The PDK used here is IHP SG13G2 with a modified .lib file: the timing, capacitance and power values were changed, while the .lef, .gds and wire RC files are unchanged. All results below are for the modified .lib, and differ from what the original PDK gives.

**src/rtl/fpu_pkg.sv**
```systemverilog
// Shared FPU types: rounding modes, sqrt FSM states, exception flags and
// the canonical quiet-NaN mantissa used by every format.
package fpu;

  typedef enum logic [1:0] {EVEN, DOWN, UP, ZERO} fpu_round_mode_t;

  typedef enum logic [2:0] {IDLE, PREP, ITER, ROUND, DONE} fpu_sqrt_state_t;

  typedef struct packed {
    logic invalid;
    logic inexact;
  } fpu_flags_t;

  localparam int FPU_MAX_MANT = 64;

  // Quiet-NaN mantissa for a format: MSB set, rest clear. Callers truncate.
  function automatic logic [FPU_MAX_MANT-1:0] fpu_qnan_mant(input int unsigned mant_w);
    fpu_qnan_mant = FPU_MAX_MANT'(1) << (mant_w - 1);
  endfunction

endpackage

```
**src/rtl/fpu_sqrt_step.sv**
```systemverilog
// One restoring radix-2 square-root iteration (purely combinational).
module fpu_sqrt_step #(
  parameter int ROOT_W = 26
) (
  input  logic [ROOT_W+1:0] rem,
  input  logic [ROOT_W-1:0] root,
  input  logic [1:0]        bits,
  output logic [ROOT_W+1:0] rem_nxt,
  output logic [ROOT_W-1:0] root_nxt
);

  logic [ROOT_W+1:0] rem_sh;
  logic [ROOT_W+2:0] trial;
  logic              ok;

  // The remainder never exceeds 2*root, so its top two bits are always
  // zero here and can be shifted out.
  assign rem_sh   = (ROOT_W+2)'({rem, bits});
  assign trial    = {1'b0, rem_sh} - {1'b0, root, 2'b01};
  assign ok       = ~trial[ROOT_W+2];
  assign rem_nxt  = ok ? trial[ROOT_W+1:0] : rem_sh;
  assign root_nxt = ROOT_W'({root, ok});

endmodule

```
**src/rtl/fpu_sqrt_seq.sv**
```systemverilog
// Iterative IEEE-754 square root, any exponent/mantissa width, one root
// bit per cycle, valid/ready on both sides, all four rounding modes.
module fpu_sqrt_seq
  import fpu::*;
#(
  parameter int EXP_WIDTH  = 8,
  parameter int MANT_WIDTH = 23
) (
  input  logic                  clk,
  input  logic                  rst,
  input  logic                  in_valid,
  output logic                  in_ready,
  input  logic                  in_sign,
  input  logic [EXP_WIDTH-1:0]  in_exponent,
  input  logic [MANT_WIDTH-1:0] in_mantissa,
  input  fpu_round_mode_t       in_round_mode,
  output logic                  out_valid,
  input  logic                  out_ready,
  output logic                  out_sign,
  output logic [EXP_WIDTH-1:0]  out_exponent,
  output logic [MANT_WIDTH-1:0] out_mantissa,
  output logic                  out_invalid,
  output logic                  out_inexact
);

  localparam int N      = MANT_WIDTH + 3;
  localparam int SW     = MANT_WIDTH + 1;
  localparam int RW     = N + 2;
  localparam int EW     = EXP_WIDTH + 2;
  localparam int CW     = $clog2(N + 1);
  localparam int LW     = $clog2(SW + 1);
  localparam int BIAS_I = (1 << (EXP_WIDTH - 1)) - 1;
  localparam logic signed [EW-1:0] BIAS = EW'(BIAS_I);
  localparam logic [MANT_WIDTH-1:0] QNAN_MANT = MANT_WIDTH'(fpu_qnan_mant(MANT_WIDTH));

  fpu_sqrt_state_t        state;
  logic                   sign_q;
  logic [EXP_WIDTH-1:0]   exp_q;
  logic [MANT_WIDTH-1:0]  mant_q;
  fpu_round_mode_t        rm_q;
  logic [2*N-1:0]         rad_q;
  logic [RW-1:0]          rem_q;
  logic [N-1:0]           root_q;
  logic [CW-1:0]          cnt_q;
  logic signed [EW-1:0]   rexp_q;

  logic [RW-1:0]          rem_nxt;
  logic [N-1:0]           root_nxt;

  fpu_sqrt_step #(.ROOT_W(N)) u_step (
    .rem      (rem_q),
    .root     (root_q),
    .bits     (rad_q[2*N-1 -: 2]),
    .rem_nxt  (rem_nxt),
    .root_nxt (root_nxt)
  );

  assign in_ready = (state == IDLE) & ~rst;

  // Operand classification and normalisation
  logic exp_ones, exp_zero, mant_zero, is_nan, is_snan, is_zero, is_inf;
  assign exp_ones  = &exp_q;
  assign exp_zero  = ~|exp_q;
  assign mant_zero = ~|mant_q;
  assign is_nan    = exp_ones & ~mant_zero;
  assign is_snan   = is_nan & ~mant_q[MANT_WIDTH-1];
  assign is_zero   = exp_zero & mant_zero;
  assign is_inf    = exp_ones & mant_zero;

  logic [SW-1:0]        sig_raw, sig_norm;
  logic [LW-1:0]        lz;
  logic                 lz_found;
  logic signed [EW-1:0] e_pre, e_adj, rexp_init;
  logic [2*N-1:0]       rad_init;

  assign sig_raw = {~exp_zero, mant_q};

  always_comb begin
    lz       = '0;
    lz_found = 1'b0;
    for (int i = SW - 1; i >= 0; i--) begin
      if (!lz_found) begin
        if (sig_raw[i]) lz_found = 1'b1;
        else            lz       = lz + LW'(1);
      end
    end
  end

  assign sig_norm  = sig_raw << lz;
  assign e_pre     = exp_zero ? (EW'(1) - BIAS - signed'(EW'(lz)))
                              : (signed'(EW'(exp_q)) - BIAS);
  assign e_adj     = e_pre - signed'(EW'(e_pre[0]));
  assign rexp_init = (e_adj >>> 1) + BIAS;
  // Radicand is aligned so the root's top bit is the integer bit; an odd
  // exponent moves one factor of two into the radicand.
  assign rad_init  = e_pre[0] ? {sig_norm, {(MANT_WIDTH+5){1'b0}}}
                              : {1'b0, sig_norm, {(MANT_WIDTH+4){1'b0}}};

  // Rounding of the finished root: root = {significand, guard, round}
  logic          guard, sticky, lsb, rnd_up, carry;
  logic [SW:0]   sig_r;
  assign guard  = root_q[1];
  assign sticky = (|rem_q) | root_q[0];
  assign lsb    = root_q[2];

  always_comb begin
    rnd_up = 1'b0;
    case (rm_q)
      EVEN:    rnd_up = guard & (sticky | lsb);
      UP:      rnd_up = guard | sticky;
      default: rnd_up = 1'b0;
    endcase
  end

  assign sig_r = {1'b0, root_q[N-1:2]} + (SW+1)'(rnd_up);
  assign carry = sig_r[SW];

  always_ff @(posedge clk) begin
    if (rst) begin
      state        <= IDLE;
      out_valid    <= 1'b0;
      out_sign     <= 1'b0;
      out_exponent <= '0;
      out_mantissa <= '0;
      out_invalid  <= 1'b0;
      out_inexact  <= 1'b0;
      cnt_q        <= '0;
    end else begin
      case (state)
        IDLE: if (in_valid) begin
          sign_q <= in_sign;
          exp_q  <= in_exponent;
          mant_q <= in_mantissa;
          rm_q   <= in_round_mode;
          state  <= PREP;
        end
        PREP: begin
          out_inexact <= 1'b0;
          out_invalid <= 1'b0;
          if (is_nan || (sign_q && !is_zero)) begin
            out_sign     <= 1'b0;
            out_exponent <= '1;
            out_mantissa <= QNAN_MANT;
            out_invalid  <= is_nan ? is_snan : 1'b1;
            out_valid    <= 1'b1;
            state        <= DONE;
          end else if (is_zero || is_inf) begin
            out_sign     <= sign_q;
            out_exponent <= exp_q;
            out_mantissa <= '0;
            out_valid    <= 1'b1;
            state        <= DONE;
          end else begin
            rad_q  <= rad_init;
            rexp_q <= rexp_init;
            rem_q  <= '0;
            root_q <= '0;
            cnt_q  <= '0;
            state  <= ITER;
          end
        end
        ITER: begin
          rem_q  <= rem_nxt;
          root_q <= root_nxt;
          rad_q  <= rad_q << 2;
          cnt_q  <= cnt_q + CW'(1);
          if (cnt_q == CW'(N - 1)) state <= ROUND;
        end
        ROUND: begin
          out_sign     <= 1'b0;
          out_exponent <= EXP_WIDTH'(rexp_q + signed'(EW'(carry)));
          out_mantissa <= carry ? '0 : MANT_WIDTH'(sig_r);
          out_invalid  <= 1'b0;
          out_inexact  <= guard | sticky;
          out_valid    <= 1'b1;
          state        <= DONE;
        end
        DONE: if (out_ready) begin
          out_valid <= 1'b0;
          state     <= IDLE;
        end
        default: state <= IDLE;
      endcase
    end
  end

endmodule
```
**config.mk**
```make
export PLATFORM = ihp-sg13g2
export DESIGN_NAME = fpu_sqrt_seq
export DESIGN_NICKNAME = d
export VERILOG_FILES = /design/src/rtl/fpu_pkg.sv /design/src/rtl/fpu_sqrt_step.sv /design/src/rtl/fpu_sqrt_seq.sv
export SDC_FILE = /design/constraint.sdc
export NUM_CORES = 1
export LEC_CHECK = 0
export ABC_CLOCK_PERIOD_IN_PS = 1650
export BUFFER_PORTS_ARGS = -buffer_cell sg13g2_buf_4
export CAP_MARGIN = 0
export CORE_MARGIN = 35
export CORE_UTILIZATION = 52
export DETAILED_ROUTE_END_ITERATION = 7
export GPL_TIMING_DRIVEN = 0
export HOLD_SLACK_MARGIN = 0.03
export LIB_FILES = /design/modified/sg13g2_stdcell_typ_1p20V_25C.lib
export PLACE_DENSITY_LB_ADDON = 0.25
export SYNTH_ARGS = -nofsm -noshare
export SYNTH_HDL_FRONTEND = slang
export SYNTH_HIERARCHICAL = 1
export SYNTH_SLANG_ARGS = --single-unit
```
**constraint.sdc**
```tcl
create_clock -name clk -period 1.65 [get_ports clk]
set_input_delay 0.2475 -clock clk [delete_from_list [all_inputs] [get_ports clk]]
set_output_delay 0.2475 -clock clk [all_outputs]
set_load 0.05 [all_outputs]
```
**ihp-sg13g2_excerpts/config.mk**
```make
# Excerpt of ihp-sg13g2/config.mk
# The design's config.mk overrides what is set with ?=.
export DONT_USE_CELLS += \
sg13g2_lgcp_1 \
sg13g2_sighold \
sg13g2_slgcp_1 \
sg13g2_dfrbp_2
export MIN_ROUTING_LAYER    ?= Metal2
export MAX_ROUTING_LAYER    ?= Metal5
```
**ihp-sg13g2_excerpts/tech.lef**
```lef
# Excerpt of ihp-sg13g2/lef/sg13g2_tech.lef
LAYER Metal2
  TYPE ROUTING ;
  DIRECTION VERTICAL ;
  PITCH 0.48 ;
  WIDTH 0.20 ;
END Metal2
LAYER Metal3
  TYPE ROUTING ;
  DIRECTION HORIZONTAL ;
  PITCH 0.42 ;
  WIDTH 0.20 ;
END Metal3
LAYER Metal4
  TYPE ROUTING ;
  DIRECTION VERTICAL ;
  PITCH 0.48 ;
  WIDTH 0.20 ;
END Metal4
LAYER Metal5
  TYPE ROUTING ;
  DIRECTION HORIZONTAL ;
  PITCH 0.42 ;
  WIDTH 0.20 ;
END Metal5
# Excerpt of ihp-sg13g2/lef/sg13g2_stdcell.lef
SITE CoreSite
  CLASS CORE ;
  SIZE 0.48 BY 3.78 ;
END CoreSite
```
**ihp-sg13g2_excerpts/setRC.tcl**
```tcl
# Excerpt of ihp-sg13g2/setRC.tcl
# Resistance in kohm and capacitance in pF, per um of wire. Final timing uses extracted values instead.
set_layer_rc -layer Metal2 -resistance 2.53519E-03 -capacitance 1.69121E-04
set_layer_rc -layer Metal3 -resistance 1.54329E-03 -capacitance 1.82832E-04
set_layer_rc -layer Metal4 -resistance 6.31424E-04 -capacitance 1.66454E-04
set_layer_rc -layer Metal5 -resistance 6.84051E-04 -capacitance 8.57431E-05
set_wire_rc -signal -resistance 2.07259E-03 -capacitance 1.73072E-04
set_wire_rc -clock -resistance 2.48603E-03 -capacitance 1.44812E-04
```
**ihp-sg13g2_excerpts/modified/cells.lib**
```liberty
/* Modified .lib (not the original IHP SG13G2 values) */
/* An excerpt, not the whole library; the values are the modified ones that the flow read. Cells:
   for some kinds of gate, the type with the most total area after synthesis. It also covers part of
   the worst setup path after synthesis. Delay tables are given for some arcs of that path, cut to
   the rows and columns near its slews and loads. Of an arc's conditions, only those that set its
   delay on the path are kept. Further tables are examples, with their first few index points only.
   Other cells, attributes and tables are omitted. */
/* /design/modified/sg13g2_stdcell_typ_1p20V_25C.lib (modified) */
library (sg13g2_stdcell_typ_1p20V_25C) {
  delay_model : table_lookup;
  capacitive_load_unit (1,pf);
  leakage_power_unit : "1pW";
  time_unit : "1ns";
  voltage_unit : "1V";
  nom_voltage : 1.2;
  power_lut_template (POWER_7x7ds1) {
    variable_1 : input_transition_time;
    variable_2 : total_output_net_capacitance;
  }
  lu_table_template (TIMING_DELAY_7x7ds1) {
    variable_1 : input_net_transition;
    variable_2 : total_output_net_capacitance;
  }
  power_lut_template (passive_POWER_7x1ds1) {
    variable_1 : input_transition_time;
  }
  cell (sg13g2_a21o_1) {
    area : 12.7008;
    pin (X) {
      direction : "output";
      function : "((A1*A2)+B1)";
      timing () {
        related_pin : "A1";
        timing_sense : positive_unate;
        timing_type : combinational;
        when : "!B1";
        cell_rise (TIMING_DELAY_7x7ds1) {
          index_1 ("0.0186, 0.0966");
          index_2 ("0.001, 0.0234");
          values ( \
            "0.0508843, 0.0954198", \
            "0.0734851, 0.118099" \
          );
        }
      }
    }
    pin (A1) {
      direction : "input";
      capacitance : 0.00250017;
    }
    pin (A2) {
      direction : "input";
      capacitance : 0.00258275;
    }
    pin (B1) {
      direction : "input";
      capacitance : 0.0024211;
    }
  }
  cell (sg13g2_a21oi_1) {
    area : 9.072;
    cell_leakage_power : 148.82;
    pin (Y) {
      direction : "output";
      function : "!((A1*A2)+B1)";
    }
    pin (A1) {
      direction : "input";
      capacitance : 0.00277281;
    }
    pin (A2) {
      direction : "input";
      capacitance : 0.00280553;
    }
    pin (B1) {
      direction : "input";
      capacitance : 0.00264803;
    }
  }
  cell (sg13g2_and2_1) {
    area : 9.072;
    cell_leakage_power : 141.738;
    pin (X) {
      direction : "output";
      function : "(A*B)";
      timing () {
        related_pin : "A";
        timing_sense : positive_unate;
        timing_type : combinational;
        cell_rise (TIMING_DELAY_7x7ds1) {
          index_1 ("0.0186, 0.0966");
          index_2 ("0.001, 0.0234, 0.039");
          values ( \
            "0.0709383, 0.144538, 0.1913", \
            "0.105381, 0.180022, 0.226703" \
          );
        }
      }
    }
    pin (A) {
      direction : "input";
      capacitance : 0.00292394;
    }
    pin (B) {
      direction : "input";
      capacitance : 0.00291654;
    }
  }
  cell (sg13g2_buf_1) {
    area : 7.2576;
    cell_leakage_power : 94.8726;
    pin (X) {
      direction : "output";
      function : "A";
    }
    pin (A) {
      direction : "input";
      capacitance : 0.00187861;
    }
  }
  cell (sg13g2_buf_8) {
    area : 23.5872;
    pin (X) {
      direction : "output";
      function : "A";
      timing () {
        related_pin : "A";
        timing_sense : positive_unate;
        timing_type : combinational;
        cell_fall (TIMING_DELAY_7x7ds1) {
          index_1 ("0.0186, 0.0966");
          index_2 ("0.001, 0.1872, 0.312");
          values ( \
            "0.0592584, 0.120869, 0.154444", \
            "0.0941861, 0.156934, 0.190565" \
          );
        }
      }
    }
    pin (A) {
      direction : "input";
      capacitance : 0.0071096;
    }
  }
  cell (sg13g2_dfrbpq_1) {
    area : 48.9888;
    cell_leakage_power : 648.355;
    pin (Q) {
      direction : "output";
      function : "IQ";
      timing () {
        related_pin : "CLK";
        timing_sense : non_unate;
        timing_type : rising_edge;
        cell_fall (TIMING_DELAY_7x7ds1) {
          index_1 ("0.0186, 0.0966");
          index_2 ("0.001, 0.0234");
          values ( \
            "0.106457, 0.144291", \
            "0.132407, 0.170329" \
          );
        }
      }
    }
    pin (CLK) {
      direction : "input";
      capacitance : 0.00276968;
      internal_power () {
        rise_power (passive_POWER_7x1ds1) {
          index_1 ("0.0186, 0.0966, 0.174");
          values ( \
            "0.0110468, 0.0106605, 0.0106869" \
          );
        }
      }
    }
    pin (D) {
      direction : "input";
      capacitance : 0.00141962;
    }
    pin (RESET_B) {
      direction : "input";
      capacitance : 0.00508666;
    }
    ff (IQ,IQN) {
      clear : "RESET_B'";
      clocked_on : "CLK";
      next_state : "D";
    }
  }
  cell (sg13g2_inv_1) {
    area : 5.4432;
    cell_leakage_power : 97.655;
    pin (Y) {
      direction : "output";
      function : "!(A)";
      timing () {
        related_pin : "A";
        timing_sense : negative_unate;
        timing_type : combinational;
        cell_rise (TIMING_DELAY_7x7ds1) {
          index_1 ("0.0186, 0.0966");
          index_2 ("0.001, 0.0234, 0.039");
          values ( \
            "0.0129558, 0.053485, 0.0807263", \
            "0.025095, 0.0802488, 0.108575" \
          );
        }
      }
    }
    pin (A) {
      direction : "input";
      capacitance : 0.00326889;
    }
  }
  cell (sg13g2_mux2_1) {
    area : 18.144;
    cell_leakage_power : 258.656;
    pin (X) {
      direction : "output";
      function : "(!S*A0)+(S*A1)";
      timing () {
        related_pin : "S";
        timing_sense : negative_unate;
        timing_type : combinational;
        when : "(A0 * !A1)";
        cell_fall (TIMING_DELAY_7x7ds1) {
          index_1 ("0.0186, 0.0966, 0.174");
          index_2 ("0.001, 0.0234");
          values ( \
            "0.142765, 0.210825", \
            "0.177152, 0.245137", \
            "0.199064, 0.266928" \
          );
        }
      }
      internal_power () {
        related_pin : "S";
        rise_power (POWER_7x7ds1) {
          index_1 ("0.0186, 0.0966, 0.174");
          index_2 ("0.001, 0.0234, 0.039");
          values ( \
            "0.00753372, 0.00784962, 0.00787244", \
            "0.00745791, 0.00775779, 0.00780626", \
            "0.00743201, 0.00767313, 0.00772425" \
          );
        }
      }
    }
    pin (A0) {
      direction : "input";
      capacitance : 0.00216883;
    }
    pin (A1) {
      direction : "input";
      capacitance : 0.00225;
    }
    pin (S) {
      direction : "input";
      capacitance : 0.00393924;
    }
  }
  cell (sg13g2_nand2_1) {
    area : 7.2576;
    cell_leakage_power : 84.4954;
    pin (Y) {
      direction : "output";
      function : "!(A*B)";
    }
    pin (A) {
      direction : "input";
      capacitance : 0.0026262;
    }
    pin (B) {
      direction : "input";
      capacitance : 0.00271009;
    }
  }
  cell (sg13g2_nand4_1) {
    area : 10.8864;
    pin (Y) {
      direction : "output";
      function : "!(A*B*C*D)";
      timing () {
        related_pin : "B";
        timing_sense : negative_unate;
        timing_type : combinational;
        cell_fall (TIMING_DELAY_7x7ds1) {
          index_1 ("0.0186, 0.0966");
          index_2 ("0.001, 0.0234");
          values ( \
            "0.0441584, 0.154503", \
            "0.0602048, 0.17436" \
          );
        }
      }
    }
    pin (A) {
      direction : "input";
      capacitance : 0.00261264;
    }
    pin (B) {
      direction : "input";
      capacitance : 0.00273941;
    }
    pin (C) {
      direction : "input";
      capacitance : 0.00275645;
    }
    pin (D) {
      direction : "input";
      capacitance : 0.0027294;
    }
  }
  cell (sg13g2_nor2_1) {
    area : 7.2576;
    cell_leakage_power : 89.5574;
    pin (Y) {
      direction : "output";
      function : "!(A+B)";
    }
    pin (A) {
      direction : "input";
      capacitance : 0.00322312;
    }
    pin (B) {
      direction : "input";
      capacitance : 0.0030942;
    }
  }
  cell (sg13g2_nor4_2) {
    area : 21.7728;
    pin (Y) {
      direction : "output";
      function : "!(A+B+C+D)";
      timing () {
        related_pin : "C";
        timing_sense : negative_unate;
        timing_type : combinational;
        cell_rise (TIMING_DELAY_7x7ds1) {
          index_1 ("0.0186, 0.0966");
          index_2 ("0.001, 0.0468");
          values ( \
            "0.0548938, 0.219904", \
            "0.069099, 0.235577" \
          );
        }
      }
    }
    pin (A) {
      direction : "input";
      capacitance : 0.00610441;
    }
    pin (B) {
      direction : "input";
      capacitance : 0.00606019;
    }
    pin (C) {
      direction : "input";
      capacitance : 0.00601238;
    }
    pin (D) {
      direction : "input";
      capacitance : 0.00586601;
    }
  }
  cell (sg13g2_o21ai_1) {
    area : 9.072;
    cell_leakage_power : 148.169;
    pin (Y) {
      direction : "output";
      function : "!((A1+A2)*B1)";
      timing () {
        related_pin : "A2";
        timing_sense : negative_unate;
        timing_type : combinational;
        cell_rise (TIMING_DELAY_7x7ds1) {
          index_1 ("0.0186, 0.0966");
          index_2 ("0.001, 0.0234");
          values ( \
            "0.0502961, 0.186073", \
            "0.0755918, 0.216713" \
          );
        }
      }
      internal_power () {
        related_pin : "B1";
        rise_power (POWER_7x7ds1) {
          index_1 ("0.0186, 0.0966");
          index_2 ("0.001, 0.0234, 0.039");
          values ( \
            "0.00170888, 0.00222709, 0.0022194", \
            "0.00155412, 0.00198893, 0.00202825" \
          );
        }
      }
    }
    pin (A1) {
      direction : "input";
      capacitance : 0.00273096;
    }
    pin (A2) {
      direction : "input";
      capacitance : 0.00270589;
    }
    pin (B1) {
      direction : "input";
      capacitance : 0.0025998;
    }
  }
  cell (sg13g2_or2_1) {
    area : 9.072;
    pin (X) {
      direction : "output";
      function : "(A+B)";
      timing () {
        related_pin : "B";
        timing_sense : positive_unate;
        timing_type : combinational;
        cell_fall (TIMING_DELAY_7x7ds1) {
          index_1 ("0.0186, 0.0966");
          index_2 ("0.001, 0.0234, 0.039");
          values ( \
            "0.0559106, 0.0980168, 0.121323", \
            "0.0766851, 0.119354, 0.142871" \
          );
        }
      }
    }
    pin (A) {
      direction : "input";
      capacitance : 0.00229594;
    }
    pin (B) {
      direction : "input";
      capacitance : 0.00213632;
    }
  }
  cell (sg13g2_or3_1) {
    area : 12.7008;
    cell_leakage_power : 114.608;
    pin (X) {
      direction : "output";
      function : "(A+B+C)";
    }
    pin (A) {
      direction : "input";
      capacitance : 0.00241263;
    }
    pin (B) {
      direction : "input";
      capacitance : 0.0023507;
    }
    pin (C) {
      direction : "input";
      capacitance : 0.00223486;
    }
  }
  cell (sg13g2_tiehi) {
    area : 7.2576;
    cell_leakage_power : 99.293;
    pin (L_HI) {
      direction : "output";
      function : "1";
    }
  }
  cell (sg13g2_xnor2_1) {
    area : 14.5152;
    cell_leakage_power : 292.15;
    pin (Y) {
      direction : "output";
      function : "!(A^B)";
      timing () {
        related_pin : "A";
        timing_sense : non_unate;
        timing_type : combinational;
        cell_rise (TIMING_DELAY_7x7ds1) {
          index_1 ("0.0186, 0.0966");
          index_2 ("0.001, 0.0234, 0.039");
          values ( \
            "0.0446048, 0.15286, 0.226605", \
            "0.067189, 0.179238, 0.253281" \
          );
        }
      }
    }
    pin (A) {
      direction : "input";
      capacitance : 0.0062964;
    }
    pin (B) {
      direction : "input";
      capacitance : 0.00569891;
    }
  }
}
```
(results with the modified .lib)
# Yosys cells after proc, flatten, opt, wreduce, memory -nomap -nowiden

Index checks and enable logic that the tools add are counted.

Output and inout bits: 36
Logic and storage cells: 228
Register bits: 191
Input port bits: 38

Shift-type cells: 1
Reductions and logical operators: 22
Eq/ne operators: 12
Muxes and demuxes: 132
Add/sub/neg operators: 31
Bitwise gates (word level): 14

Operators with widths:

| cell                | number |
|---|---|
| $mux 5              | 48 |
| $mux 52             | 3 |
| $add 5x1->5 const B | 24 |
| $pmux 52 s2         | 1 |
| $mux 28             | 3 |
| $mux 23             | 3 |
| $pmux 28 s2         | 1 |
| $mux 1              | 53 |
| $mux 26             | 2 |
| $pmux 26 s2         | 1 |
| $pmux 23 s2         | 1 |
| $sub 28x28->29      | 1 |
| $reduce_or 28->1    | 1 |
| $add 24x1->25       | 1 |
| $shl 24x5->24       | 1 |
| $reduce_or 23->1    | 1 |
| $mux 8              | 2 |
| $pmux 8 s2          | 1 |
| $mux 3              | 5 |
| $pmux 3 s5          | 1 |
| $reduce_and 3->1    | 4 |
| $ne 2x2->1 const B  | 5 |
| $pmux 5 s2          | 1 |
| $mux 9              | 1 |
| other kinds (27)    | 47 |

# Longest topological paths before layout

Depth after elaboration: 77
Gate-level depth with buffers: 19
Gate-level depth less buffers: 15

# Cells and area by module

Netlist, hierarchy kept.

Modules (own cells, without submodules):

| module        | times used | area each (um^2) | cells an instance | seq. area each (um^2) |
|---|---|---|---|---|
| fpu_sqrt_seq  | 1          | 18125.9          | 1196              | 8034.2 |
| fpu_sqrt_step | 1          | 2841.3           | 291               | 0.0 |

# Worst setup path after synthesis

No wires, ideal clock.

Path kind: reg2reg
Start: register exp_q[1]
End: register rexp_q[5]
Arrival: 1.569 ns
Buffers on the path: 5
Setup time: 0.086 ns
Period minus slack after synthesis: 1.655 ns
Required time: 1.564 ns
Slack: -0.005 ns
Stages on the path, launching flop included: 18
Cell sequence: dfrbpq_1 buf_8 nor4_2 and2_1 buf_8 a21o_1 buf_8 o21ai_1 and2_1 buf_8 and2_1 o21ai_1 nand4_1 or2_1 buf_4 nor4_2 mux2_1 o21ai_1

Word-level cells in the longest chain between the ends: 75
Elaborated cells between the ends (all ways): 111
Classes of those cells: add/sub: 27; mux: 71; bitwise: 5; reduce/logical: 8

Ends and longest elaborated chain:

| element                | RTL line            | source |
|---|---|---|
| start, declared        | fpu_sqrt_seq.sv:38  | `logic [EXP_WIDTH-1:0] exp_q;` |
| start signal, assigned | fpu_sqrt_seq.sv:132 | `exp_q <= in_exponent;` |
| $reduce_or 8->1        | fpu_sqrt_seq.sv:63  | `assign exp_zero = ~\|exp_q;` |
| $mux 1                 | fpu_sqrt_seq.sv:83  | `if (sig_raw[i]) lz_found = 1'b1;` |
| $add 5x1->5            | fpu_sqrt_seq.sv:84  | `else lz = lz + LW'(1);` |
| $mux 5                 | fpu_sqrt_seq.sv:83  |  |
| $mux 5                 | fpu_sqrt_seq.sv:82  | `if (!lz_found) begin` |
| $add 5x1->5            | fpu_sqrt_seq.sv:84  |  |
| $mux 5                 | fpu_sqrt_seq.sv:83  |  |
| $mux 5                 | fpu_sqrt_seq.sv:82  |  |
| (+59 left out)         | -                   |  |
| $mux 5                 | fpu_sqrt_seq.sv:82  |  |
| $add 5x1->5            | fpu_sqrt_seq.sv:84  |  |
| $mux 5                 | fpu_sqrt_seq.sv:83  |  |
| $mux 5                 | fpu_sqrt_seq.sv:82  |  |
| $sub 8x6->9            | fpu_sqrt_seq.sv:90  | `assign e_pre = exp_zero ? (EW'(1) - BIAS - signed'(EW'(lz)))` |
| $mux 9                 | fpu_sqrt_seq.sv:90  |  |
| $sub 9x2->9            | fpu_sqrt_seq.sv:92  | `assign e_adj = e_pre - signed'(EW'(e_pre[0]));` |
| $add 8x8->8            | fpu_sqrt_seq.sv:93  | `assign rexp_init = (e_adj >>> 1) + BIAS;` |
| end signal, assigned   | fpu_sqrt_seq.sv:155 | `rexp_q <= rexp_init;` |
| end, declared          | fpu_sqrt_seq.sv:45  | `logic signed [EW-1:0] rexp_q;` |

Parallel ways exist; a longest one is shown, timed or not.
A chain may end at the register's enable or synchronous reset.

# Worst setup path in the final report

Start: register mant_q[18]
End: register rad_q[45]

Word-level cells in the longest chain between the ends: 62
Elaborated cells between the ends (all ways): 94
Classes of those cells: add/sub: 19; eq/ne: 2; shift: 1; mux: 62; bitwise: 3; reduce/logical: 7

Ends and longest elaborated chain:

| element                | RTL line            | source |
|---|---|---|
| start, declared        | fpu_sqrt_seq.sv:39  | `logic [MANT_WIDTH-1:0] mant_q;` |
| start signal, assigned | fpu_sqrt_seq.sv:133 | `mant_q <= in_mantissa;` |
| $mux 5                 | fpu_sqrt_seq.sv:83  |  |
| $mux 5                 | fpu_sqrt_seq.sv:82  |  |
| $add 5x1->5            | fpu_sqrt_seq.sv:84  |  |
| $mux 5                 | fpu_sqrt_seq.sv:83  |  |
| $mux 5                 | fpu_sqrt_seq.sv:82  |  |
| $add 5x1->5            | fpu_sqrt_seq.sv:84  |  |
| $mux 5                 | fpu_sqrt_seq.sv:83  |  |
| $mux 5                 | fpu_sqrt_seq.sv:82  |  |
| (+46 left out)         | -                   |  |
| $mux 5                 | fpu_sqrt_seq.sv:83  |  |
| $mux 5                 | fpu_sqrt_seq.sv:82  |  |
| $sub 8x6->9            | fpu_sqrt_seq.sv:90  |  |
| $mux 9                 | fpu_sqrt_seq.sv:90  |  |
| $mux 52                | fpu_sqrt_seq.sv:96  | `assign rad_init = e_pre[0] ? {sig_norm, {(MANT_WIDTH+5){1'b0}}}` |
| $mux 52                | fpu_sqrt_seq.sv:147 | `end else if (is_zero \|\| is_inf) begin` |
| $mux 52                | fpu_sqrt_seq.sv:140 | `if (is_nan \|\| (sign_q && !is_zero)) begin` |
| $pmux 52 s2            | fpu_sqrt_seq.sv:129 | `case (state)` |
| end signal, assigned   | fpu_sqrt_seq.sv:154 | `rad_q <= rad_init;` |
| end signal, assigned   | fpu_sqrt_seq.sv:165 | `rad_q <= rad_q << 2;` |
| end, declared          | fpu_sqrt_seq.sv:41  | `logic [2*N-1:0] rad_q;` |

Parallel ways exist; a longest one is shown, timed or not. The select of a mux whose other input is x is not followed.

# Cells and area after synthesis, for the excerpt's cell types

Cells by type:

| cell             | number | area (um^2) |
|---|---|---|
| dfrbpq_1         | 164    | 8034.2 |
| o21ai_1          | 146    | 1324.5 |
| mux2_1           | 62     | 1124.9 |
| xnor2_1          | 63     | 914.5 |
| nand2_1          | 120    | 870.9 |
| nor2_1           | 112    | 812.9 |
| buf_1            | 111    | 805.6 |
| a21oi_1          | 86     | 780.2 |
| inv_1            | 113    | 615.1 |
| and2_1           | 36     | 326.6 |
| a21o_1           | 22     | 279.4 |
| nand4_1          | 21     | 228.6 |
| buf_8            | 9      | 212.3 |
| nor4_2           | 6      | 130.6 |
| or3_1            | 7      | 88.9 |
| or2_1            | 9      | 81.6 |
| tiehi            | 1      | 7.3 |
| other types (18) | 399    | 4329.1 |
| all cells        | 1487   | 20967.2 |

# Worst setup path after synthesis, arc by arc

No wires, ideal clock.

Path kind: reg2reg
Launch clock arrival: 0.0000 ns

Arc by arc:

| cell     | arc    | edge in and out | input transition (ns) | fanout | output load (pF) | arc delay (ns) |
|---|---|---|---|---|---|---|
| dfrbpq_1 | CLK->Q | rise->fall      | 0.0000                | 1      | 0.0070           | 0.1104 |
| buf_8    | A->X   | fall->fall      | 0.0218                | 5      | 0.0205           | 0.0672 |
| nor4_2   | A->Y   | fall->rise      | 0.0220                | 4      | 0.0109           | 0.1030 |
| and2_1   | A->X   | rise->rise      | 0.0915                | 1      | 0.0072           | 0.1238 |
| buf_8    | A->X   | rise->rise      | 0.0478                | 10     | 0.0276           | 0.0757 |
| a21o_1   | A1->X  | rise->rise      | 0.0268                | 1      | 0.0072           | 0.0656 |
| buf_8    | A->X   | rise->rise      | 0.0285                | 7      | 0.0202           | 0.0641 |
| o21ai_1  | A1->Y  | rise->fall      | 0.0226                | 4      | 0.0107           | 0.0766 |
| and2_1   | B->X   | fall->fall      | 0.0700                | 1      | 0.0070           | 0.1075 |
| buf_8    | A->X   | fall->fall      | 0.0362                | 8      | 0.0221           | 0.0742 |
| and2_1   | B->X   | fall->fall      | 0.0230                | 1      | 0.0027           | 0.0724 |
| o21ai_1  | A1->Y  | fall->rise      | 0.0222                | 2      | 0.0056           | 0.0866 |
| nand4_1  | B->Y   | rise->fall      | 0.0796                | 2      | 0.0078           | 0.0909 |
| or2_1    | B->X   | fall->fall      | 0.0780                | 1      | 0.0029           | 0.0754 |
| buf_4    | A->X   | fall->fall      | 0.0188                | 3      | 0.0156           | 0.0683 |
| nor4_2   | C->Y   | fall->rise      | 0.0254                | 2      | 0.0068           | 0.0771 |
| mux2_1   | S->X   | rise->fall      | 0.0733                | 1      | 0.0026           | 0.1716 |
| o21ai_1  | A2->Y  | fall->rise      | 0.0350                | 1      | 0.0014           | 0.0581 |

Arrival: 1.5685 ns
Required time: 1.5638 ns
Slack: -0.0048 ns

(results with the modified .lib)
==> run_results.csv <==
group,metric,value,unit
run_status,status,"finished, violations left",
run_status,violations,"fanout limit, setup timing",
hold_path,min_to,"sign_q",
worst_setup_path,r2r_slack,-0.24,ns
cells_and_area,antennaDiodeCount,0,
placement,pre_cts_ws,-0.654,ns
yosys,synthTopCellsByArea,"dfrbpq_1 38%, o21ai_1 6.3%, mux2_1 5.4%, xnor2_1 4.4%, nand2_1 4.2%",
route,vias_per_cell,6.47,
route,drc,0,
yosys,avgSynthCellArea,14.1,µm²
grt,first_global_vias,11685,
worst_setup_path,cpPeakStageDelay,0.22,ns
clock_network,cts.sinks,164,
yosys,ys_warn_count,4,
yosys,netlist_area,21000,µm²
timing,fin_skew,0.0207,ns
timing,finalSetupViolations,74,
timing,max-slew-margin-rel,90.9,%
worst_setup_path,worst-path-max-fanout,6,
hold_path,hp-class,"input port to register",
grt,grt_use_total,9.48,%
cells_and_area,layout_common_cells,"278 x buf_1, 164 x tiehi, 154 x dfrbpq_1",
timing,hold_slack,0.0992,ns
hold_path,hold_start,"in_sign",
route,wl_per_cell,28.7,µm
clock_network,path_clk_slew,0.03,ns
route,totalWireLength,58300,µm
route,antenna_left,0,
worst_setup_path,worstRegToRegCells,16,
placement,numPlacedInstances,1802,
worst_setup_path,crit_chain,"buf_8 > buf_16 > a221oi_1 > buf_1 > mux2_2 > a21oi_2 > and2_2 > nand3b_1 > buf_2 > a21oi_2 > o21ai_1 > buf_1 > o21ai_1 > buf_1 > a21oi_1 > o21ai_1",
route,vias,13147,
floorplan,die-area,73300,µm²
worst_setup_path,cp.required,1.88,ns
worst_setup_path,timing.rr.end,"rad_q[45]",
timing,worstMarginPinSlew,0.228,ns
worst_setup_path,crit_slowest_cell,"mux2_2",
worst_setup_path,r2r_start,"mant_q[18]",
worst_setup_path,worstSetupStartpointType,"register",
hold_path,min_path_cells,2,
placement,port_buffers,72,
clock_network,clock_latency,0.33,ns
worst_setup_path,crit_arrival,2.12,ns
floorplan,io_pins,74,
power,power_density,719,nW/µm²
grt,gr-total-overflow,0,
worst_setup_path,path_buf_inv,6,
timing,fin_crit_sh,115,%
yosys,yosysTopAreaCell,"dfrbpq_1",
cells_and_area,instances_no_fill,2031,
timing,drv_fanout,1,
power,p_total,20500,µW
power,peakVddDrop,0.0134,V
cells_and_area,syn2layout_area_growth,36.3,%
floorplan,initial_utilization,53.2,%
worst_setup_path,cp-end-kind,"register",
clock_network,cts-root-buf,"buf_8",
cells_and_area,drive_gt1_share,17.0,%
timing,finalCriticalPeriod,1.89,ns
yosys,synth.top_cell.area_share,38.3,%
timing,fmax,528,MHz
timing,rsz0062_at_grt,"true",
cells_and_area,layout_commonest_cell,"buf_1",
timing,hold_violations,0,
timing,drv_slew,0,
clock_network,cts.path.max_buffers,3,
yosys,synthDistinctLibCells,35,
job,max_cap_violations,0,
worst_setup_path,path_class,"register to register",
grt,grt_first_pass_wirelength,82000,µm
route,dr.first_iter.drc_count,1330,
yosys,ys.flop_type,"dfrbpq_1",
cells_and_area,nets,2067,
placement,place_congestion,0.529,
timing,fin_ws,-0.242,ns
floorplan,core,39400,µm²
route,firstDrtPassIters,5,
worst_setup_path,worst-path-stages,16,
floorplan,die_y,271,µm
floorplan,tap_cells,0,
floorplan,die_w,271,µm
worst_setup_path,crit_family,"compound AO/OA/AOI/OAI gates",
yosys,ys_seq_elements,164,
yosys,syn_inst,1487,
clock_network,htree_num_levels,5,
clock_network,cts_made_buffers,49,
placement,dp_hpwl,39900,µm
grt,antenna_found_initial,0,
cells_and_area,fin_util,72.5,%
grt,grt_max_degree,17,
floorplan,rows,52,
power,p_leak,1.31,µW
yosys,ys_seq_area_share,38.3,%
clock_network,cts_tree,"built",
Yosys cell counts (28+ instances only):
cell / count
xor2_1: 28
nor2b_1: 33
a221oi_1: 36
a21oi_1: 86
buf_1: 111
mux2_1: 62
inv_1: 113
o21ai_1: 146
nand3_1: 92
nand2b_1: 40
nor2_1: 112
dfrbpq_1: 164
nand2_1: 120
xnor2_1: 63
a22oi_1: 49
and2_1: 36
nor3_1: 34
cells by family after synthesis:
logic type | count (synthesis) | share of synthesized area (%)
xor gates and xnor gates | 91 | 6.30
muxes | 65 | 5.82
and+or+nand+nor | 556 | 23.4
DFF | 164 | 38.3
AOI/OAI and AO/OA | 341 | 16.5
buffers and inverters | 269 | 9.58
other | 1 | 0.0346
where the power goes:
part	switching, µW	internal (µW)
registers	602	6920
clock network	1350	2070
logic	5360	4240
total	7320	13200
worst max-delay path by stage:
| stage | startpoint | endpoint | slack (ns) |
|---|---|---|---|
| after floorplan | exp_q[1] | rexp_q[5] | 0.005 |
| after global placement | exp_q[0] | rexp_q[5] | -0.27 |
| after detailed placement | exp_q[0] | rexp_q[5] | -0.65 |
| after CTS | mant_q[21] | rad_q[41] | -0.11 |
| after global routing | exp_q[3] | rad_q[42] | -0.31 |
| final | mant_q[18] | rad_q[45] | -0.24 |
sequential cells by signal (all words and copies together), names as in the netlist, 2 cells and up:
signal and cells:
cnt_q 5, exp_q 8, mant_q 23, out_exponent 8, out_mantissa 23, rad_q 25
rem_q 28, rexp_q 8, rm_q 2, root_q 26, state 3
worst reg2reg max path, stage by stage, from the launching register on:
cell      delay, ns
dfrbpq_2       0.13
buf_8          0.07
buf_16         0.06
a221oi_1       0.11
buf_1          0.11
mux2_2         0.22
a21oi_2        0.05
and2_2         0.13
nand3b_1       0.13
buf_2          0.12
a21oi_2        0.06
o21ai_1        0.10
buf_1          0.09
o21ai_1        0.17
buf_1          0.12
a21oi_1        0.05
o21ai_1        0.07
metal layers:
layer / global-route usage (%) / wire length [µm] / vias up
Metal5: 0 / 143 / -
Metal4: 0.535 / 6820 / 28
Metal3: 14.4 / 23800 / 999
Metal2: 24.0 / 27500 / 5992
Metal1: - / - / 6128
layout make-up:
class	count	area [µm²]
clock buffers	53	1560
tie cells	164	1190
fillers	1723	10900
flip-flops and latches	164	8050
repair buffers	356	4370
plain buffers	128	1570
inverters	113	622
multi-input cells	1053	11200
what timing repair did:
action / in CTS / in global routing
resized for setup: 173 / 148
pin swaps: 73 / 84
hold buffers: 0 / 1
cloned: 0 / 0
endpoints found under the setup margin: 127 / 115
setup buffers: 125 / 90
endpoints found under the hold margin: 0 / 1
metrics by stage:
step | TNS, ns | instance area [µm²]
finish | -7.98 | 28600
global route | -13.84 | 28600
CTS | -1.03 | 26900
detailed placement | -46.15 | 23800
global placement | -7.88 | 23200
floorplan | 0 | 22200
Note: power is estimated with default switching activity, not from simulation.
